===== src/rtl/alarm_sequencer.sv =====
// rtl/alarm_sequencer.sv - time-of-day alarm controller: alarm storage, match, ring/snooze/stop/timeout sequencing
//
// Optional feature macro: ALARM_DAILY_REARM_EN
//   defined   : the end of an alarm event returns to ARMED (fires again next day);
//               re-match is held off until the running time leaves the alarm time
//   undefined : the end of an alarm event returns to DISARMED (btn_arm needed)
//
// Ports:
//   clk            system clock
//   reset_n        asynchronous active-low reset (assert async, deassert sync)
//   tick           one-cycle pulse per second, same cycle the clock counter advances
//   cur_hours      running hours   (0..23)
//   cur_minutes    running minutes (0..59)
//   cur_seconds    running seconds (0..59)
//   set_en         one-cycle request to load set_hours/set_minutes/set_seconds
//   set_hours      alarm hours to load
//   set_minutes    alarm minutes to load
//   set_seconds    alarm seconds to load
//   btn_arm        pre-debounced pulse: arm the alarm
//   btn_snooze     pre-debounced pulse: snooze a ringing alarm
//   btn_stop       pre-debounced pulse: stop / disarm
//   alarm_hours    stored alarm hours
//   alarm_minutes  stored alarm minutes
//   alarm_seconds  stored alarm seconds
//   state          0=DISARMED 1=ARMED 2=RINGING 3=SNOOZE
//   buzzer         registered, high exactly while state==RINGING
//   snooze_count   snoozes used in the current event (saturates at MAX_SNOOZE)
//   set_err        one-cycle pulse: set request rejected

module alarm_sequencer #(
    parameter int SNOOZE_SECS       = 300,
    parameter int RING_TIMEOUT_SECS = 60,
    parameter int MAX_SNOOZE        = 3
) (
    input  logic       clk,
    input  logic       reset_n,
    input  logic       tick,
    input  logic [7:0] cur_hours,
    input  logic [7:0] cur_minutes,
    input  logic [7:0] cur_seconds,
    input  logic       set_en,
    input  logic [7:0] set_hours,
    input  logic [7:0] set_minutes,
    input  logic [7:0] set_seconds,
    input  logic       btn_arm,
    input  logic       btn_snooze,
    input  logic       btn_stop,
    output logic [7:0] alarm_hours,
    output logic [7:0] alarm_minutes,
    output logic [7:0] alarm_seconds,
    output logic [1:0] state,
    output logic       buzzer,
    output logic [1:0] snooze_count,
    output logic       set_err
);

    localparam int CNT_MAX = (SNOOZE_SECS > RING_TIMEOUT_SECS) ? SNOOZE_SECS : RING_TIMEOUT_SECS;
    localparam int CW      = $clog2(CNT_MAX + 1);

    localparam logic [CW-1:0] RING_LOAD    = CW'(RING_TIMEOUT_SECS);
    localparam logic [CW-1:0] SNOOZE_LOAD  = CW'(SNOOZE_SECS);
    localparam logic [CW-1:0] CNT_ONE      = CW'(1);
    localparam logic [1:0]    SNOOZE_LIMIT = 2'(MAX_SNOOZE);

    typedef enum logic [1:0] {
        ST_DISARMED = 2'd0,
        ST_ARMED    = 2'd1,
        ST_RINGING  = 2'd2,
        ST_SNOOZE   = 2'd3
    } state_t;

`ifdef ALARM_DAILY_REARM_EN
    localparam state_t END_STATE = ST_ARMED;
`else
    localparam state_t END_STATE = ST_DISARMED;
`endif

    state_t        state_q;
    state_t        state_d;
    logic [CW-1:0] ring_q;
    logic [CW-1:0] ring_d;
    logic [CW-1:0] snz_q;
    logic [CW-1:0] snz_d;
    logic [1:0]    count_q;
    logic [1:0]    count_d;
    logic [7:0]    ahours_q;
    logic [7:0]    aminutes_q;
    logic [7:0]    aseconds_q;
    logic          buzzer_q;
    logic          set_err_q;

    logic          time_match;
    logic          set_valid;
    logic          set_load;
    logic          set_reject;
    logic          press_stop;
    logic          press_snooze;
    logic          press_arm;
    logic          end_event;
    logic          rearm_block;

    // Matching is plain field equality, so midnight rollover needs no special case.
    assign time_match = (cur_hours   == ahours_q)   &&
                        (cur_minutes == aminutes_q) &&
                        (cur_seconds == aseconds_q);

    assign set_valid  = (set_hours <= 8'd23) && (set_minutes <= 8'd59) && (set_seconds <= 8'd59);
    assign set_load   = set_en && (state_q != ST_RINGING) && set_valid;
    assign set_reject = set_en && !set_load;

    // Only the highest-priority button pressed this cycle is considered.
    assign press_stop   = btn_stop;
    assign press_snooze = btn_snooze && !btn_stop;
    assign press_arm    = btn_arm && !btn_snooze && !btn_stop;

`ifdef ALARM_DAILY_REARM_EN
    // After an event ends we are back in ARMED while the match second may still
    // be running; hold off re-matching until the running time moves on.
    always_ff @(posedge clk or negedge reset_n) begin
        if (!reset_n) begin
            rearm_block <= 1'b0;
        end else if (end_event) begin
            rearm_block <= 1'b1;
        end else if (!time_match) begin
            rearm_block <= 1'b0;
        end
    end
`else
    assign rearm_block = 1'b0;
`endif

    always_comb begin
        state_d   = state_q;
        ring_d    = ring_q;
        snz_d     = snz_q;
        count_d   = count_q;
        end_event = 1'b0;

        case (state_q)
            ST_DISARMED: begin
                if (press_arm) begin
                    state_d = ST_ARMED;
                end
            end

            ST_ARMED: begin
                if (press_stop) begin
                    state_d = ST_DISARMED;
                end else if (tick && time_match && !rearm_block) begin
                    state_d = ST_RINGING;
                    ring_d  = RING_LOAD;
                    count_d = 2'd0;
                end
            end

            ST_RINGING: begin
                if (press_stop) begin
                    end_event = 1'b1;
                end else if (press_snooze && (count_q < SNOOZE_LIMIT)) begin
                    state_d = ST_SNOOZE;
                    snz_d   = SNOOZE_LOAD;
                    count_d = count_q + 2'd1;
                end else if (tick) begin
                    // A snooze at the limit is ignored, so the tick still counts.
                    if (ring_q == CNT_ONE) begin
                        end_event = 1'b1;
                    end else if (ring_q != '0) begin
                        ring_d = ring_q - CNT_ONE;
                    end
                end
            end

            ST_SNOOZE: begin
                if (press_stop) begin
                    end_event = 1'b1;
                end else if (tick) begin
                    if (snz_q == CNT_ONE) begin
                        state_d = ST_RINGING;
                        ring_d  = RING_LOAD;
                    end else if (snz_q != '0) begin
                        snz_d = snz_q - CNT_ONE;
                    end
                end
            end

            default: begin
                state_d = ST_DISARMED;
            end
        endcase

        if (end_event) begin
            state_d = END_STATE;
            count_d = 2'd0;
        end
    end

    always_ff @(posedge clk or negedge reset_n) begin
        if (!reset_n) begin
            state_q <= ST_DISARMED;
            ring_q  <= '0;
            snz_q   <= '0;
            count_q <= 2'd0;
        end else begin
            state_q <= state_d;
            ring_q  <= ring_d;
            snz_q   <= snz_d;
            count_q <= count_d;
        end
    end

    // Buzzer follows the next state so it is a clean flop output that is high
    // exactly during the RINGING cycles.
    always_ff @(posedge clk or negedge reset_n) begin
        if (!reset_n) begin
            buzzer_q <= 1'b0;
        end else begin
            buzzer_q <= (state_d == ST_RINGING);
        end
    end

    always_ff @(posedge clk or negedge reset_n) begin
        if (!reset_n) begin
            ahours_q   <= 8'd0;
            aminutes_q <= 8'd0;
            aseconds_q <= 8'd0;
            set_err_q  <= 1'b0;
        end else begin
            set_err_q <= set_reject;
            if (set_load) begin
                ahours_q   <= set_hours;
                aminutes_q <= set_minutes;
                aseconds_q <= set_seconds;
            end
        end
    end

    assign alarm_hours   = ahours_q;
    assign alarm_minutes = aminutes_q;
    assign alarm_seconds = aseconds_q;
    assign state         = state_q;
    assign buzzer        = buzzer_q;
    assign snooze_count  = count_q;
    assign set_err       = set_err_q;

endmodule


===== config.mk =====
export PLATFORM = asap7
export DESIGN_NAME = alarm_sequencer
export DESIGN_NICKNAME = d
export VERILOG_FILES = /design/src/rtl/alarm_sequencer.sv
export SDC_FILE = /design/constraint.sdc
export NUM_CORES = 1
export LEC_CHECK = 0
export BUFFER_PORTS_ARGS = -buffer_cell BUFx2_ASAP7_75t_R
export CAP_MARGIN = 40
export CORE_MARGIN = 1.2
export CORE_UTILIZATION = 55
export CORNER = WC
export CTS_CLUSTER_DIAMETER = 15
export DETAILED_ROUTE_END_ITERATION = 8
export PLACE_DENSITY = 0.94
export SYNTH_ARGS = -nofsm -noshare
export SYNTH_HDL_FRONTEND = slang
export SYNTH_SLANG_ARGS = --single-unit

===== constraint.sdc =====
# times in ps, capacitances in fF
create_clock -name clk -period 1195 [get_ports clk]
set_input_delay 179.25 -clock clk [delete_from_list [all_inputs] [get_ports clk]]
set_output_delay 179.25 -clock clk [all_outputs]
set_load 0.5 [all_outputs]

===== asap7_excerpts/config.mk =====
# Excerpt of asap7/config.mk
# A value set with ?= is a default, which the design's own settings replace.
export DONT_USE_CELLS          = *x1p*_ASAP7* *xp*_ASAP7*
export DONT_USE_CELLS          += SDF* ICG*
export IO_PLACER_H             ?= M4
export IO_PLACER_V             ?= M5
export PLACE_DENSITY ?= 0.60
export MIN_ROUTING_LAYER       ?= M2
export MIN_CLK_ROUTING_LAYER   ?= M4
export MAX_ROUTING_LAYER       ?= M7

===== asap7_excerpts/tech.lef =====
# Excerpt of asap7/lef/asap7_tech_1x_201209.lef
LAYER M2
  TYPE ROUTING ;
  DIRECTION HORIZONTAL ;
  WIDTH 0.018 ;
  PITCH 0.045 0.036 ;
END M2
LAYER M3
  TYPE ROUTING ;
  DIRECTION VERTICAL ;
  PITCH 0.036 ;
  WIDTH 0.018 ;
END M3
LAYER M4
  TYPE ROUTING ;
  DIRECTION HORIZONTAL ;
  PITCH 0.048 ;
  WIDTH 0.024 ;
END M4
LAYER M5
  TYPE ROUTING ;
  DIRECTION VERTICAL ;
  PITCH 0.048 ;
  WIDTH 0.024 ;
END M5
LAYER M6
  TYPE ROUTING ;
  DIRECTION HORIZONTAL ;
  PITCH 0.064 ;
  WIDTH 0.032 ;
END M6
LAYER M7
  TYPE ROUTING ;
  DIRECTION VERTICAL ;
  PITCH 0.064 ;
  WIDTH 0.032 ;
  TYPE ROUTING ;
  DIRECTION VERTICAL ;
END M7
# Excerpt of asap7/lef/asap7sc7p5t_28_R_1x_220121a.lef
SITE asap7sc7p5t
  CLASS CORE ;
  SIZE 0.054 BY 0.270 ;
END asap7sc7p5t

===== asap7_excerpts/setRC.tcl =====
# Excerpt of asap7/setRC.tcl
# kohm/um and fF/um, for estimates until the routed wires are extracted.
set_layer_rc -layer M2 -resistance 4.62311E-02 -capacitance 1.84542E-01
set_layer_rc -layer M3 -resistance 3.63251E-02 -capacitance 1.53955E-01
set_layer_rc -layer M4 -resistance 2.03083E-02 -capacitance 1.89434E-01
set_layer_rc -layer M5 -resistance 1.93005E-02 -capacitance 1.71593E-01
set_layer_rc -layer M6 -resistance 1.18619E-02 -capacitance 1.76146E-01
set_layer_rc -layer M7 -resistance 1.25311E-02 -capacitance 1.47030E-01
set_wire_rc -signal -resistance 3.23151E-02 -capacitance 1.73323E-01
set_wire_rc -clock -resistance 5.13971E-02 -capacitance 1.44549E-01

===== asap7_excerpts/cells.lib =====
/* Parts of the Liberty data used for synthesis and timing (excerpt, values as in the source). It
   holds, for a selection of cell families, the type with the most total area after synthesis of run
   1. Some cells of the worst setup path after synthesis of run 1 are included. Delay tables are
   given for some arcs of that path. Units and nominal conditions, the same in each file, are given
   once. Other cells, attributes and tables are omitted. */
/* asap7/lib/NLDM/asap7sc7p5t_INVBUF_RVT_SS_nldm_220122.lib.gz */
library (asap7sc7p5t_INVBUF_RVT_SS_nldm_211120) {
  delay_model : table_lookup;
  capacitive_load_unit (1,ff);
  leakage_power_unit : "1pW";
  time_unit : "1ps";
  voltage_unit : "1V";
  input_threshold_pct_fall : 50;
  input_threshold_pct_rise : 50;
  nom_temperature : 100;
  nom_voltage : 0.63;
  output_threshold_pct_fall : 50;
  output_threshold_pct_rise : 50;
  slew_lower_threshold_pct_fall : 10;
  slew_lower_threshold_pct_rise : 10;
  slew_upper_threshold_pct_fall : 90;
  slew_upper_threshold_pct_rise : 90;
  operating_conditions (PVT_0P63V_100C) {
    process : 1;
    temperature : 100;
    voltage : 0.63;
  }
  lu_table_template (delay_template_7x7_x1) {
    variable_1 : input_net_transition;
    variable_2 : total_output_net_capacitance;
  }
  cell (BUFx3_ASAP7_75t_R) {
    area : 0.08748;
    pin (Y) {
      direction : output;
      function : "A";
      max_capacitance : 92.16;
      timing () {
        related_pin : "A";
        timing_sense : positive_unate;
        timing_type : combinational;
        cell_fall (delay_template_7x7_x1) {
          index_1 ("5, 10, 20, 40, 80, 160, 320");
          index_2 ("1.44, 2.88, 5.76, 11.52, 23.04, 46.08, 92.16");
          values ( \
            "24.8193, 28.1881, 33.8516, 43.8214, 62.7618, 100.097, 174.548", \
            "26.432, 29.8185, 35.4588, 45.4512, 64.3912, 101.754, 176.216", \
            "30.0864, 33.4763, 39.1304, 49.1311, 68.0859, 105.434, 179.877", \
            "37.0392, 40.4033, 46.0787, 56.0753, 74.8951, 112.239, 186.67", \
            "47.6339, 51.3206, 57.2445, 67.4644, 86.3942, 123.388, 197.774", \
            "61.529, 65.5229, 72.0153, 82.5057, 101.724, 138.992, 212.794", \
            "79.2514, 83.8899, 91.0093, 102.165, 121.673, 158.937, 233.361" \
          );
        }
      }
    }
    pin (A) {
      direction : input;
      capacitance : 0.587707;
    }
  }
  cell (INVx1_ASAP7_75t_R) {
    area : 0.04374;
    leakage_power () {
      value : 707.158;
    }
    pin (Y) {
      direction : output;
      function : "!A";
      max_capacitance : 46.08;
    }
    pin (A) {
      direction : input;
      capacitance : 0.578766;
    }
  }
}
/* asap7/lib/NLDM/asap7sc7p5t_OA_RVT_SS_nldm_211120.lib.gz */
library (asap7sc7p5t_OA_RVT_SS_nldm_211120) {
  cell (OA21x2_ASAP7_75t_R) {
    area : 0.10206;
    leakage_power () {
      value : 2495.68;
    }
    pin (Y) {
      direction : output;
      function : "(A1 * B) + (A2 * B)";
      max_capacitance : 92.16;
    }
    pin (A1) {
      direction : input;
      capacitance : 0.513005;
    }
    pin (A2) {
      direction : input;
      capacitance : 0.542924;
    }
    pin (B) {
      direction : input;
      capacitance : 0.531608;
    }
  }
}
/* asap7/lib/NLDM/asap7sc7p5t_SEQ_RVT_SS_nldm_220123.lib */
library (asap7sc7p5t_SEQ_RVT_SS_nldm_220123) {
  cell (DFFASRHQNx1_ASAP7_75t_R) {
    area : 0.37908;
    leakage_power () {
      value : 4004.39;
    }
    pin (QN) {
      direction : output;
      function : "IQN";
      max_capacitance : 46.08;
    }
    pin (CLK) {
      direction : input;
      capacitance : 0.433982;
    }
    pin (D) {
      direction : input;
      capacitance : 0.527811;
    }
    pin (RESETN) {
      direction : input;
      capacitance : 0.704025;
    }
    pin (SETN) {
      direction : input;
      capacitance : 1.02641;
    }
    ff (IQN,IQNN) {
      clear : "!SETN";
      clocked_on : "CLK";
      next_state : "!D";
      preset : "!RESETN";
    }
  }
}
/* asap7/lib/NLDM/asap7sc7p5t_SIMPLE_RVT_SS_nldm_211120.lib.gz */
library (asap7sc7p5t_SIMPLE_RVT_SS_nldm_211120) {
  lu_table_template (delay_template_7x7_x1) {
    variable_1 : input_net_transition;
    variable_2 : total_output_net_capacitance;
  }
  cell (NAND2x1_ASAP7_75t_R) {
    area : 0.08748;
    leakage_power () {
      value : 1019.9;
    }
    pin (Y) {
      direction : output;
      function : "(!A) + (!B)";
      max_capacitance : 46.08;
    }
    pin (A) {
      direction : input;
      capacitance : 0.924899;
    }
    pin (B) {
      direction : input;
      capacitance : 0.924444;
    }
  }
  cell (OR5x1_ASAP7_75t_R) {
    area : 0.11664;
    pin (Y) {
      direction : output;
      function : "(A) + (B) + (C) + (D) + (E)";
      max_capacitance : 46.08;
      timing () {
        related_pin : "B";
        timing_sense : positive_unate;
        timing_type : combinational;
        cell_fall (delay_template_7x7_x1) {
          index_1 ("5, 10, 20, 40, 80, 160, 320");
          index_2 ("0.72, 1.44, 2.88, 5.76, 11.52, 23.04, 46.08");
          values ( \
            "63.3531, 70.4435, 81.6111, 99.6817, 130.613, 187.711, 299.419", \
            "64.3206, 71.3741, 82.5929, 100.613, 131.57, 188.662, 300.38", \
            "66.0854, 73.1558, 84.3325, 102.435, 133.337, 190.428, 302.153", \
            "69.7528, 76.8357, 87.997, 106.074, 137.014, 194.122, 305.833", \
            "77.7018, 84.7961, 96.0187, 114.054, 145.009, 202.145, 313.858", \
            "89.0034, 96.3263, 107.971, 126.615, 158.249, 215.455, 327.213", \
            "107.093, 114.879, 126.928, 146.015, 177.597, 236.131, 348.375" \
          );
        }
      }
    }
    pin (A) {
      direction : input;
      capacitance : 0.483058;
    }
    pin (B) {
      direction : input;
      capacitance : 0.434739;
    }
    pin (C) {
      direction : input;
      capacitance : 0.433194;
    }
    pin (D) {
      direction : input;
      capacitance : 0.434474;
    }
    pin (E) {
      direction : input;
      capacitance : 0.47167;
    }
  }
  cell (XNOR2x1_ASAP7_75t_R) {
    area : 0.17496;
    leakage_power () {
      value : 3323.63;
    }
    pin (Y) {
      direction : output;
      function : "(A * B) + (!A * !B)";
      max_capacitance : 46.08;
    }
    pin (A) {
      direction : input;
      capacitance : 1.3931;
    }
    pin (B) {
      direction : input;
      capacitance : 1.40192;
    }
  }
}

; Use of the excerpt's cells after synthesis of run 1
[synth_cells_by_type]
columns = cell, n, area_um2
row1 = DFFASRHQNx1, 48, 18.196
row2 = XNOR2x1, 17, 2.974
row3 = OA21x2, 26, 2.654
row4 = NAND2x1, 25, 2.187
row5 = INVx1, 44, 1.925
row6 = OR5x1, 5, 0.583
row7 = BUFx3, 1, 0.087
row8 = types not in the excerpt (31), 136, 14.318
row9 = total, 302, 42.924

; Slew, load and delay along the worst setup path after synthesis of run 1
; OpenSTA, ideal clock, no wires.
[synth_launch]
path_type = input-to-reg
port_arrival_ps = 179.2
[synth_arcs]
columns = cell, pins, edge_in_out, in_slew_ps, fanout, load_fF, arc_delay_ps
row1 = XNOR2x2, B -> Y, rise -> fall, 0.0, 2, 0.91, 47.6
row2 = OR5x1, B -> Y, fall -> fall, 16.5, 1, 0.55, 63.8
row3 = OR4x1, A -> Y, fall -> fall, 24.2, 1, 0.48, 51.3
row4 = OA211x2, A2 -> Y, fall -> fall, 19.9, 1, 1.12, 51.1
row5 = BUFx6f, A -> Y, fall -> fall, 22.9, 9, 5.51, 32.9
row6 = OR3x1, A -> Y, fall -> fall, 16.7, 2, 1.30, 46.9
row7 = AO32x1, B1 -> Y, fall -> fall, 25.4, 1, 0.59, 47.0
row8 = BUFx3, A -> Y, fall -> fall, 17.4, 1, 0.52, 27.0
[synth_capture]
t_arrival_ps = 546.8
t_required_ps = 1184.1
setup_slack_ps = 637.3

==> flow_summary.json, run 1 <==
{
  "top_level_ports": 85,
  "path_clk_slew_ps": 69,
  "tns_ps": 0,
  "area_growth_pct": 23.3,
  "yosysSeqAreaShare": 0.424,
  "clockBufferDepth": 2,
  "critPathMaxStageDelay_ps": 145,
  "diodes": 0,
  "synth_top_area_share": 0.424,
  "cp.required_ps": 1256,
  "powerDensity_mw_per_mm2": 1330,
  "end_kind": "flip-flop",
  "viasPerCell": 6.47,
  "hold_slack_ps": 79.3,
  "worstMarginPinSlew_ps": 258,
  "vias": 3216,
  "post-dp-hpwl_um": 738,
  "postCtsSetupRepairBufs": 0,
  "r2r_start": "state[1]",
  "cp_slowest_cell": "DFFASRHQNx1",
  "synth-seq-cells": 48,
  "fp-row-count": 32,
  "numClockSinks": 48,
  "post_cts_resized": 0,
  "ys.flop_type": "DFFASRHQNx1",
  "fmax_mhz": 1750,
  "ir_drop_v": 0.000477,
  "die_x_um": 11.2,
  "nNetsFinal": 487,
  "io_buffers": 84,
  "fp.dieArea_um2": 126,
  "yosys.area.top_type": "DFFASRHQNx1",
  "synth_top_cells_by_count": "48 x DFFASRHQNx1, 44 x INVx1, 26 x OA21x2, 25 x NAND2x1",
  "finalWirelength_um": 902,
  "rsz0062_at_grt": "false",
  "ys_warn_count": 1,
  "drive_gt1_frac": 0.363,
  "post-synth-top-count-cell": "DFFASRHQNx1",
  "cts_buffers": 5,
  "track_usage": 0.0887,
  "core-area_um2": 75.6,
  "avgSynthCellArea_um2": 0.142,
  "nFillCells": 378,
  "gr-total-overflow": 0,
  "initial_utilization": 0.568,
  "hold_violations": 0,
  "yosys-top-cells-area": "DFFASRHQNx1 42%, XNOR2x1 6.9%, OA21x2 6.2%",
  "htree_levels": 2,
  "worstSetupStartpoint": "state[1]",
  "synth_cells": 302,
  "async_flop_share": 1.00,
  "hold_class": "reg2reg",
  "first_pass_iters": 4,
  "cp-start-kind": "flip-flop",
  "slew_headroom": 0.195,
  "crit_fanout": 42,
  "slew_violations": 0,
  "critical_path_arrival_ps": 632,
  "drtIter0Drc": 55,
  "cts.root.buffer_cell": "BUFx2",
  "grt_max_degree": 43,
  "wl_per_cell_um": 1.81,
  "worstPathCellList": "INVx2, AND2x2, AO21x1, OR4x1, BUFx2, NAND2x1, OA21x2",
  "die_y_um": 11.2,
  "ys_types": 38,
  "maxCapViolCount": 0,
  "place.gp.congestion": 0.589,
  "route.detailed.drc": 0,
  "grt_pass1_vias": 3174,
  "hp-start": "ring_q[8]",
  "p_leak_nw": 556,
  "worst-setup-path-type": "reg2reg",
  "status": "finished clean",
  "syn_area_um2": 42.9,
  "setup_violations": 0,
  "min_period_ps": 572,
  "fin_skew_ps": 9.72,
  "finalCritPeriodShare": 0.478,
  "ant_nets": 0,
  "clk_latency_ps": 88,
  "cts_tree": "built",
  "grt_pass1_wl_um": 1460,
  "ctsHoldBuffers": 0
}
## through the flow
stage | instance area [um^2] | util | cells | worst slack [ps] | total power, mW
final | 52.9 | 0.700 | 497 | 623 | 0.0704
after detailed placement | 52.2 | 0.691 | 489 | 606 | 0.0526
after global routing | 52.9 | 0.700 | 497 | 602 | 0.0729
after CTS | 52.9 | 0.700 | 497 | 628 | 0.0703
after global placement | 52.2 | 0.691 | 489 | 615 | 0.0522
after floorplan | 45.0 | - | 349 | 637 | 0.0473
## report_power, final
group | switching (mW) | internal [mW] | total, mW
clock | 0.0123 | 0.00638 | 0.0187
combinational | 0.00908 | 0.00927 | 0.0188
sequential | 0.00270 | 0.0301 | 0.0329
total | 0.0241 | 0.0458 | 0.0704
## layout by cell type, fill, tap and decap left out, types with 2 or more instances in the layout
cell type    netlist  layout
BUFx2              6      91
DFFASRHQNx1       48      48
TIEHIx1            1      48
INVx1             44      44
OA21x2            26      26
NAND2x1           25      25
AND3x1            17      17
AND2x2            17      17
XNOR2x1           17      17
NOR2x1            13      13
AO21x1            12      12
OR4x1              9       9
AND4x1             8       8
OR3x1              7       7
AOI21x1            7       7
XNOR2x2            5       5
OR5x1              5       5
XOR2x2             4       4
OA211x2            4       4
OR2x2              3       3
OAI22x1            3       3
AO221x1            3       3
NAND3x1            2       2
AO32x1             2       2
## registers in the layout (all words and copies together), names as in the netlist
| name | count |
|---|---|
| alarm_hours | 8 |
| snooze_count | 2 |
| buzzer | 1 |
| snz_q | 9 |
| ring_q | 9 |
| set_err | 1 |
| alarm_minutes | 8 |
| alarm_seconds | 8 |
| state | 2 |
## worst max-delay path, delay by kind of cell, from the launching register on
kind,cells,cell delay [ps]
compound gates,2,78
buf+inv,2,163
flops,1,145
simple gates,3,155
## cell type report
| type | count | area, um^2 | share of cell area |
|---|---|---|---|
| tie cells | 48 | 2.10 | 0.0397 |
| flip-flops and latches | 48 | 18.2 | 0.344 |
| clock buffers | 6 | 0.539 | 0.0102 |
| repair buffers | 86 | 6.27 | 0.118 |
| inverters | 45 | 1.98 | 0.0375 |
| clock inverters | 2 | 0.175 | 0.00331 |
| well taps | 64 | 1.87 | 0.0353 |
| multi-input cells | 198 | 21.8 | 0.412 |
## worst paths after layout
path                                          to  slack [ps]  cells past startpoint
min in group asynchronous        snooze_count[0]          80                      1
worst min register to register         ring_q[8]          79                      1
worst min-delay path                   ring_q[8]          79                      1
worst max register to register  alarm_seconds[1]         623                      7
worst max-delay path            alarm_seconds[1]         623                      7
max in group asynchronous               snz_q[1]         929                      2
## per-layer routing
metal | vias to the layer above | wire length, um | track usage
M2 | 1712 | 277 | 0.178
M7 | - | 0 | 0
M1 | 1199 | - | -
M3 | 267 | 453 | 0.180
M4 | 38 | 134 | 0.0523
M6 | 0 | 0 | 0
M5 | 0 | 37 | 0.0250
## logic make-up after synthesis
kind of cell | count (synthesis) | share of synthesized area
other | 1 | 0.00102
and+or+nand+nor | 108 | 0.235
xor gates and xnor gates | 26 | 0.103
DFF | 48 | 0.424
AOI/OAI and AO/OA | 64 | 0.170
buffers and inverters | 55 | 0.0673
No activity file was read; power rests on OpenSTA's default activity.
==> run 2: changes to the inputs <==
- CORE_UTILIZATION: 55 -> 54
- PLACE_DENSITY: 0.94 -> 0.93
- clock period: 1195 -> 570 ps (I/O delays scaled with it)
==> run 2 against run 1 <==
Clock power is 97% higher. Critical endpoint is now ring_q[6]. Flip-flop and latch count stayed put. Register-to-register slack worse by 560 ps. Die area is 1.4% higher. Setup slack worse by 560 ps. Largest cell class unchanged. Combinational power is 120% higher. Cell count is 0.60% higher. Clock skew is 2.1 ps higher. Via count is 1.2% lower. Largest power group unchanged. Critical path type unchanged.
==> flow_summary.json, run 2 (synthesis results as in run 1) <==
{
  "status": "finished clean",
  "gr-total-overflow": 0,
  "min_to": "alarm_minutes[0]",
  "grt_pass1_wl_um": 1460,
  "maxCapViolCount": 0,
  "cts.root.buffer_cell": "BUFx2",
  "ant_nets": 0,
  "diodes": 0,
  "cp_slowest_cell": "DFFASRHQNx1",
  "fmax_mhz": 1990,
  "post-dp-hpwl_um": 739,
  "pwr-share-seq": 0.461,
  "cts_buffers": 5,
  "critical_path_arrival_ps": 590,
  "regArea_um2": 18.2,
  "vias": 3176,
  "initial_utilization": 0.561,
  "top_level_ports": 85,
  "cts_tree": "built",
  "grt_max_degree": 33,
  "core-area_um2": 76.5,
  "hp-start": "set_minutes[0]",
  "route.detailed.drc": 0,
  "tns_ps": 0,
  "clkPwrFrac": 0.253,
  "postCtsSetupRepairBufs": 0,
  "crit_fanout": 9,
  "switching_share": 0.357,
  "viasPerCell": 6.35,
  "powerDensity_mw_per_mm2": 2740,
  "io_buffers": 84,
  "fp-row-count": 32,
  "rrSetupSlack_ps": 66,
  "critPathMaxStageDelay_ps": 130,
  "rsz0062_at_grt": "false",
  "final_cell_mix": "92 x BUFx2, 48 x DFFASRHQNx1, 48 x TIEHIx1, 44 x INVx1, 26 x OA21x2",
  "drive_gt1_frac": 0.367,
  "ir_drop_v": 0.00109,
  "hold_slack_ps": 14.2,
  "grt_pass1_vias": 3159,
  "power_mw": 0.145,
  "rr_endpoint": "ring_q[6]",
  "finalWirelength_um": 897,
  "hold_violations": 0,
  "drtIter0Drc": 77,
  "path_clk_slew_ps": 78,
  "hold_class": "in2reg",
  "worstMarginPinSlew_ps": 215,
  "slew_headroom": 0.329,
  "final_common_cell": "BUFx2",
  "clk_latency_ps": 89,
  "cp.required_ps": 656,
  "reg.largest.list": "ring_q: 9 flops, snz_q: 9 flops",
  "final_core_util": 0.694,
  "ctsHoldBuffers": 0,
  "die_y_um": 11.3,
  "fp.dieArea_um2": 128,
  "clockBufferDepth": 2,
  "slew_violations": 0,
  "area_growth_pct": 23.7,
  "nNetsFinal": 490,
  "wl_per_cell_um": 1.79,
  "r2r_start": "alarm_minutes[0]",
  "nFillCells": 378,
  "numClockSinks": 48,
  "multi_input_area_um2": 21.8,
  "internal-power_mw": 0.0929,
  "place.gp.congestion": 0.584,
  "combinationalPowerShare": 0.286,
  "setup_violations": 0,
  "p_leak_nw": 560,
  "end_kind": "flip-flop",
  "worst-setup-path-type": "reg2reg",
  "track_usage": 0.0880,
  "finalCritPeriodShare": 0.884,
  "fin_skew_ps": 11.8,
  "switching_power_mw": 0.0518,
  "worstSetupStartpoint": "alarm_minutes[0]",
  "hold_depth": 2,
  "min_period_ps": 504,
  "cp-start-kind": "flip-flop",
  "post_layout_nonfiller_instances": 500,
  "htree_levels": 2,
  "r2r_cells": 6,
  "die_x_um": 11.3,
  "first_pass_iters": 4,
  "worstPathCellList": "XNOR2x1, OR4x1, OR5x1, OA211x2, OR3x1, AO32x1",
  "post_cts_resized": 0,
  "place_inst": 492
}
## run 2: changes by cell type in the layout (fill, tap and decap cells not counted), sizes merged
| cell | previous run | this run |
|---|---|---|
| BUF | 92 | 94 |
| INV | 47 | 48 |
## run 2: worst max path at each step
| stage | cells after the start | to | slack (ps) |
|---|---|---|---|
| after floorplan | 8 | ring_q[6] | 70 |
| after global placement | 6 | ring_q[6] | 93 |
| after detailed placement | 6 | ring_q[6] | 81 |
| after CTS | 6 | ring_q[5] | 65 |
| final | 6 | ring_q[6] | 66 |
| after global routing | 6 | ring_q[5] | 56 |
## run 2: power groups by stage
| stage | Clock (mW) | Combinational, mW | Sequential, mW |
|---|---|---|---|
| finish | 0.0368 | 0.0416 | 0.0670 |
| CTS | 0.0369 | 0.0415 | 0.0670 |
| global placement | 0 | 0.0406 | 0.0688 |
| global route | 0.0389 | 0.0439 | 0.0673 |
| detailed placement | 0 | 0.0413 | 0.0690 |
| floorplan | 0 | 0.0305 | 0.0681 |
## run 2: worst max-delay path: cells and delay by family, from the launching register on
kind / cells / cell delay, ps
xor gates and xnor gates: 1 / 45
and+or+nand+nor: 3 / 200
DFF: 1 / 130
AOI/OAI and AO/OA: 2 / 125
## run 2: layout make-up
cell class                 instances  area share
multi-input combinational        198       0.410
sequential                        48       0.343
timing repair buffer              89       0.123
tie                               48      0.0395
inverter                          45      0.0373
tap                               64      0.0351
clock buffer                       5     0.00686
clock inverter                     3     0.00522
## run 2: stage by stage
step	area [um^2]	setup WS, ps
4_1_cts	53.1	65.3
3_3_place_gp	52.5	92.5
3_5_place_dp	52.5	81.3
6_report	53.1	66.2
5_1_grt	53.1	56.3
2_1_floorplan	45.0	69.8
## run 2: layer usage
metal,vias to the layer above,wire length (um),global-route usage
M1,1208,-,-
M2,1691,277,0.173
M3,239,438,0.181
M4,38,142,0.0536
M5,0,38,0.0245
M6,0,0,0
M7,-,0,0
==> run 3: changes to the inputs <==
- CORE_ASPECT_RATIO: unset -> 1.25
- CORE_UTILIZATION: 54 -> 55
- PLACE_DENSITY: 0.93 -> 0.94
- clock period: 570 -> 580 ps (I/O delays scaled with it)
==> run 3 against run 2 <==
Sequential power up 0.9%. Clock skew down 1.7 ps. First-iteration DRC count down 27%. Largest power group unchanged. Global-route usage down 0.34 points. Flip-flop and latch count unchanged. Fmax down 2.1%. Combinational power down 7.7%. Cell count up 1.4%. Register-to-register slack about the same. Wire length down 3.3%. Sequential share of layout area down 0.13 points.
==> flow_summary.json, run 3 (synthesis results as in run 1) <==
{
  "status": "finished clean",
  "worstPathCellList": "INVx2, AND2x2, AO21x1, OR4x1, BUFx2, NAND2x1, OA21x2",
  "m4_length_um": 101,
  "p_leak_nw": 559,
  "reg.largest.list": "ring_q: 9 flops, snz_q: 9 flops",
  "setup_violations": 0,
  "crit_fanout": 22,
  "area_growth_pct": 24.2,
  "drive_gt1_frac": 0.366,
  "finalCritPeriodShare": 0.887,
  "cts.root.buffer_cell": "BUFx2",
  "place.gp.congestion": 0.563,
  "fp.dieArea_um2": 126,
  "vias": 3173,
  "cp_slowest_cell": "DFFASRHQNx1",
  "fmax_mhz": 1940,
  "fp-row-count": 36,
  "cp-endpoint": "alarm_seconds[2]",
  "io_buffers": 84,
  "track_usage": 0.0847,
  "wl_per_cell_um": 1.71,
  "ctsHoldBuffers": 0,
  "min_period_ps": 515,
  "initial_utilization": 0.564,
  "dr_wl_m3_um": 447,
  "gr-total-overflow": 0,
  "slew_violations": 0,
  "viasPerCell": 6.26,
  "r2r_cells": 7,
  "cts_tree": "built",
  "hold_class": "in2reg",
  "worstSetupStartpoint": "state[1]",
  "grt_pass1_wl_um": 1420,
  "maxCapViolCount": 0,
  "htree_levels": 2,
  "final_cell_mix": "93 x BUFx2, 48 x DFFASRHQNx1, 48 x TIEHIx1, 44 x INVx1, 26 x OA21x2",
  "cp-start-kind": "flip-flop",
  "ir_drop_v": 0.00103,
  "slew_headroom": 0.228,
  "r2r_start": "state[1]",
  "gr-usage-m3": 0.182,
  "post_cts_resized": 0,
  "path_clk_slew_ps": 70,
  "final_common_cell": "BUFx2",
  "diodes": 0,
  "critical_path_arrival_ps": 574,
  "end_kind": "flip-flop",
  "postCtsSetupRepairBufs": 0,
  "m2_usage": 0.167,
  "grtUsagem4": 0.0309,
  "hold_violations": 0,
  "post-dp-hpwl_um": 717,
  "wl_m2_um": 266,
  "die_x_um": 10.3,
  "cp.required_ps": 640,
  "grt.busiest_layer": "M3",
  "rsz0062_at_grt": "false",
  "rrSetupSlack_ps": 65,
  "ant_nets": 0,
  "clk_latency_ps": 85,
  "rr_endpoint": "alarm_seconds[2]",
  "tns_ps": 0,
  "first_pass_iters": 3,
  "top_level_ports": 85,
  "fin_skew_ps": 10.1,
  "finalWirelength_um": 867,
  "core-area_um2": 76.1,
  "numClockSinks": 48,
  "worstMarginPinSlew_ps": 247,
  "clockBufferDepth": 2,
  "grt_max_degree": 38,
  "grt_pass1_vias": 3128,
  "cts_buffers": 5,
  "powerDensity_mw_per_mm2": 2700,
  "worst-setup-path-type": "reg2reg",
  "critPathMaxStageDelay_ps": 141,
  "place_area_um2": 52.6,
  "postLayoutCellArea_um2": 53.3,
  "route.detailed.drc": 0,
  "die_y_um": 12.3,
  "nNetsFinal": 489,
  "drtIter0Drc": 56
}
==> run 3: cell types whose count changed in the layout (fill, tap and decap cells not counted) <==
cell	delta
BUFx8	+1
BUFx2	+1
INVx4	-2
BUFx3	-2
INVx3	+1
==> run 3: worst min-delay path by stage <==
stage | from | depth (start not counted) | slack, ps | endpoint
5_1_grt | set_en | 2 | 13 | set_err
4_1_cts | set_en | 2 | 17 | set_err
6_report | set_en | 2 | 18 | set_err
2_1_floorplan | reset_n | 0 | 59 | alarm_hours[0]
3_3_place_gp | ring_q[8] | 1 | 82 | ring_q[8]
3_5_place_dp | ring_q[8] | 1 | 84 | ring_q[8]
==> run 3: worst max-delay path, delay by kind of cell, from the launching register on <==
kind | cells | cell delay [ps]
compound gates | 2 | 73
simple gates | 3 | 147
buf+inv | 2 | 127
flops | 1 | 141
==> run 3: cell type report <==
cell class	instances	area, um^2
clock buffers	6	0.539
inverters	45	1.98
tie cells	48	2.10
well taps	72	2.10
multi-input cells	198	21.8
repair buffers	88	6.42
clock inverters	2	0.175
flip-flops and latches	48	18.2
fillers	366	22.8
==> run 3: report_power, final <==
group	total, mW	internal, mW	switching (mW)
combinational	0.0384	0.0191	0.0189
sequential	0.0676	0.0620	0.00538
clock	0.0380	0.0131	0.0248
total	0.144	0.0943	0.0491
==> run 3: stage by stage <==
stage	hold WS, ps	setup WS, ps	power [mW]	util	instances
floorplan	58.8	79.8	0.0970	-	349
global placement	81.7	88.1	0.107	0.691	499
detailed placement	83.7	77.4	0.108	0.691	499
CTS	17.5	69.9	0.144	0.700	507
global route	12.8	52.6	0.149	0.700	507
finish	18.0	65.5	0.144	0.700	507
==> run 3: routing by layer <==
metal | share of wire | up-vias
M7 | 0 | -
M6 | 0 | 0
M5 | 0.059 | 0
M4 | 0.12 | 47
M3 | 0.52 | 215
M2 | 0.31 | 1704
M1 | - | 1207
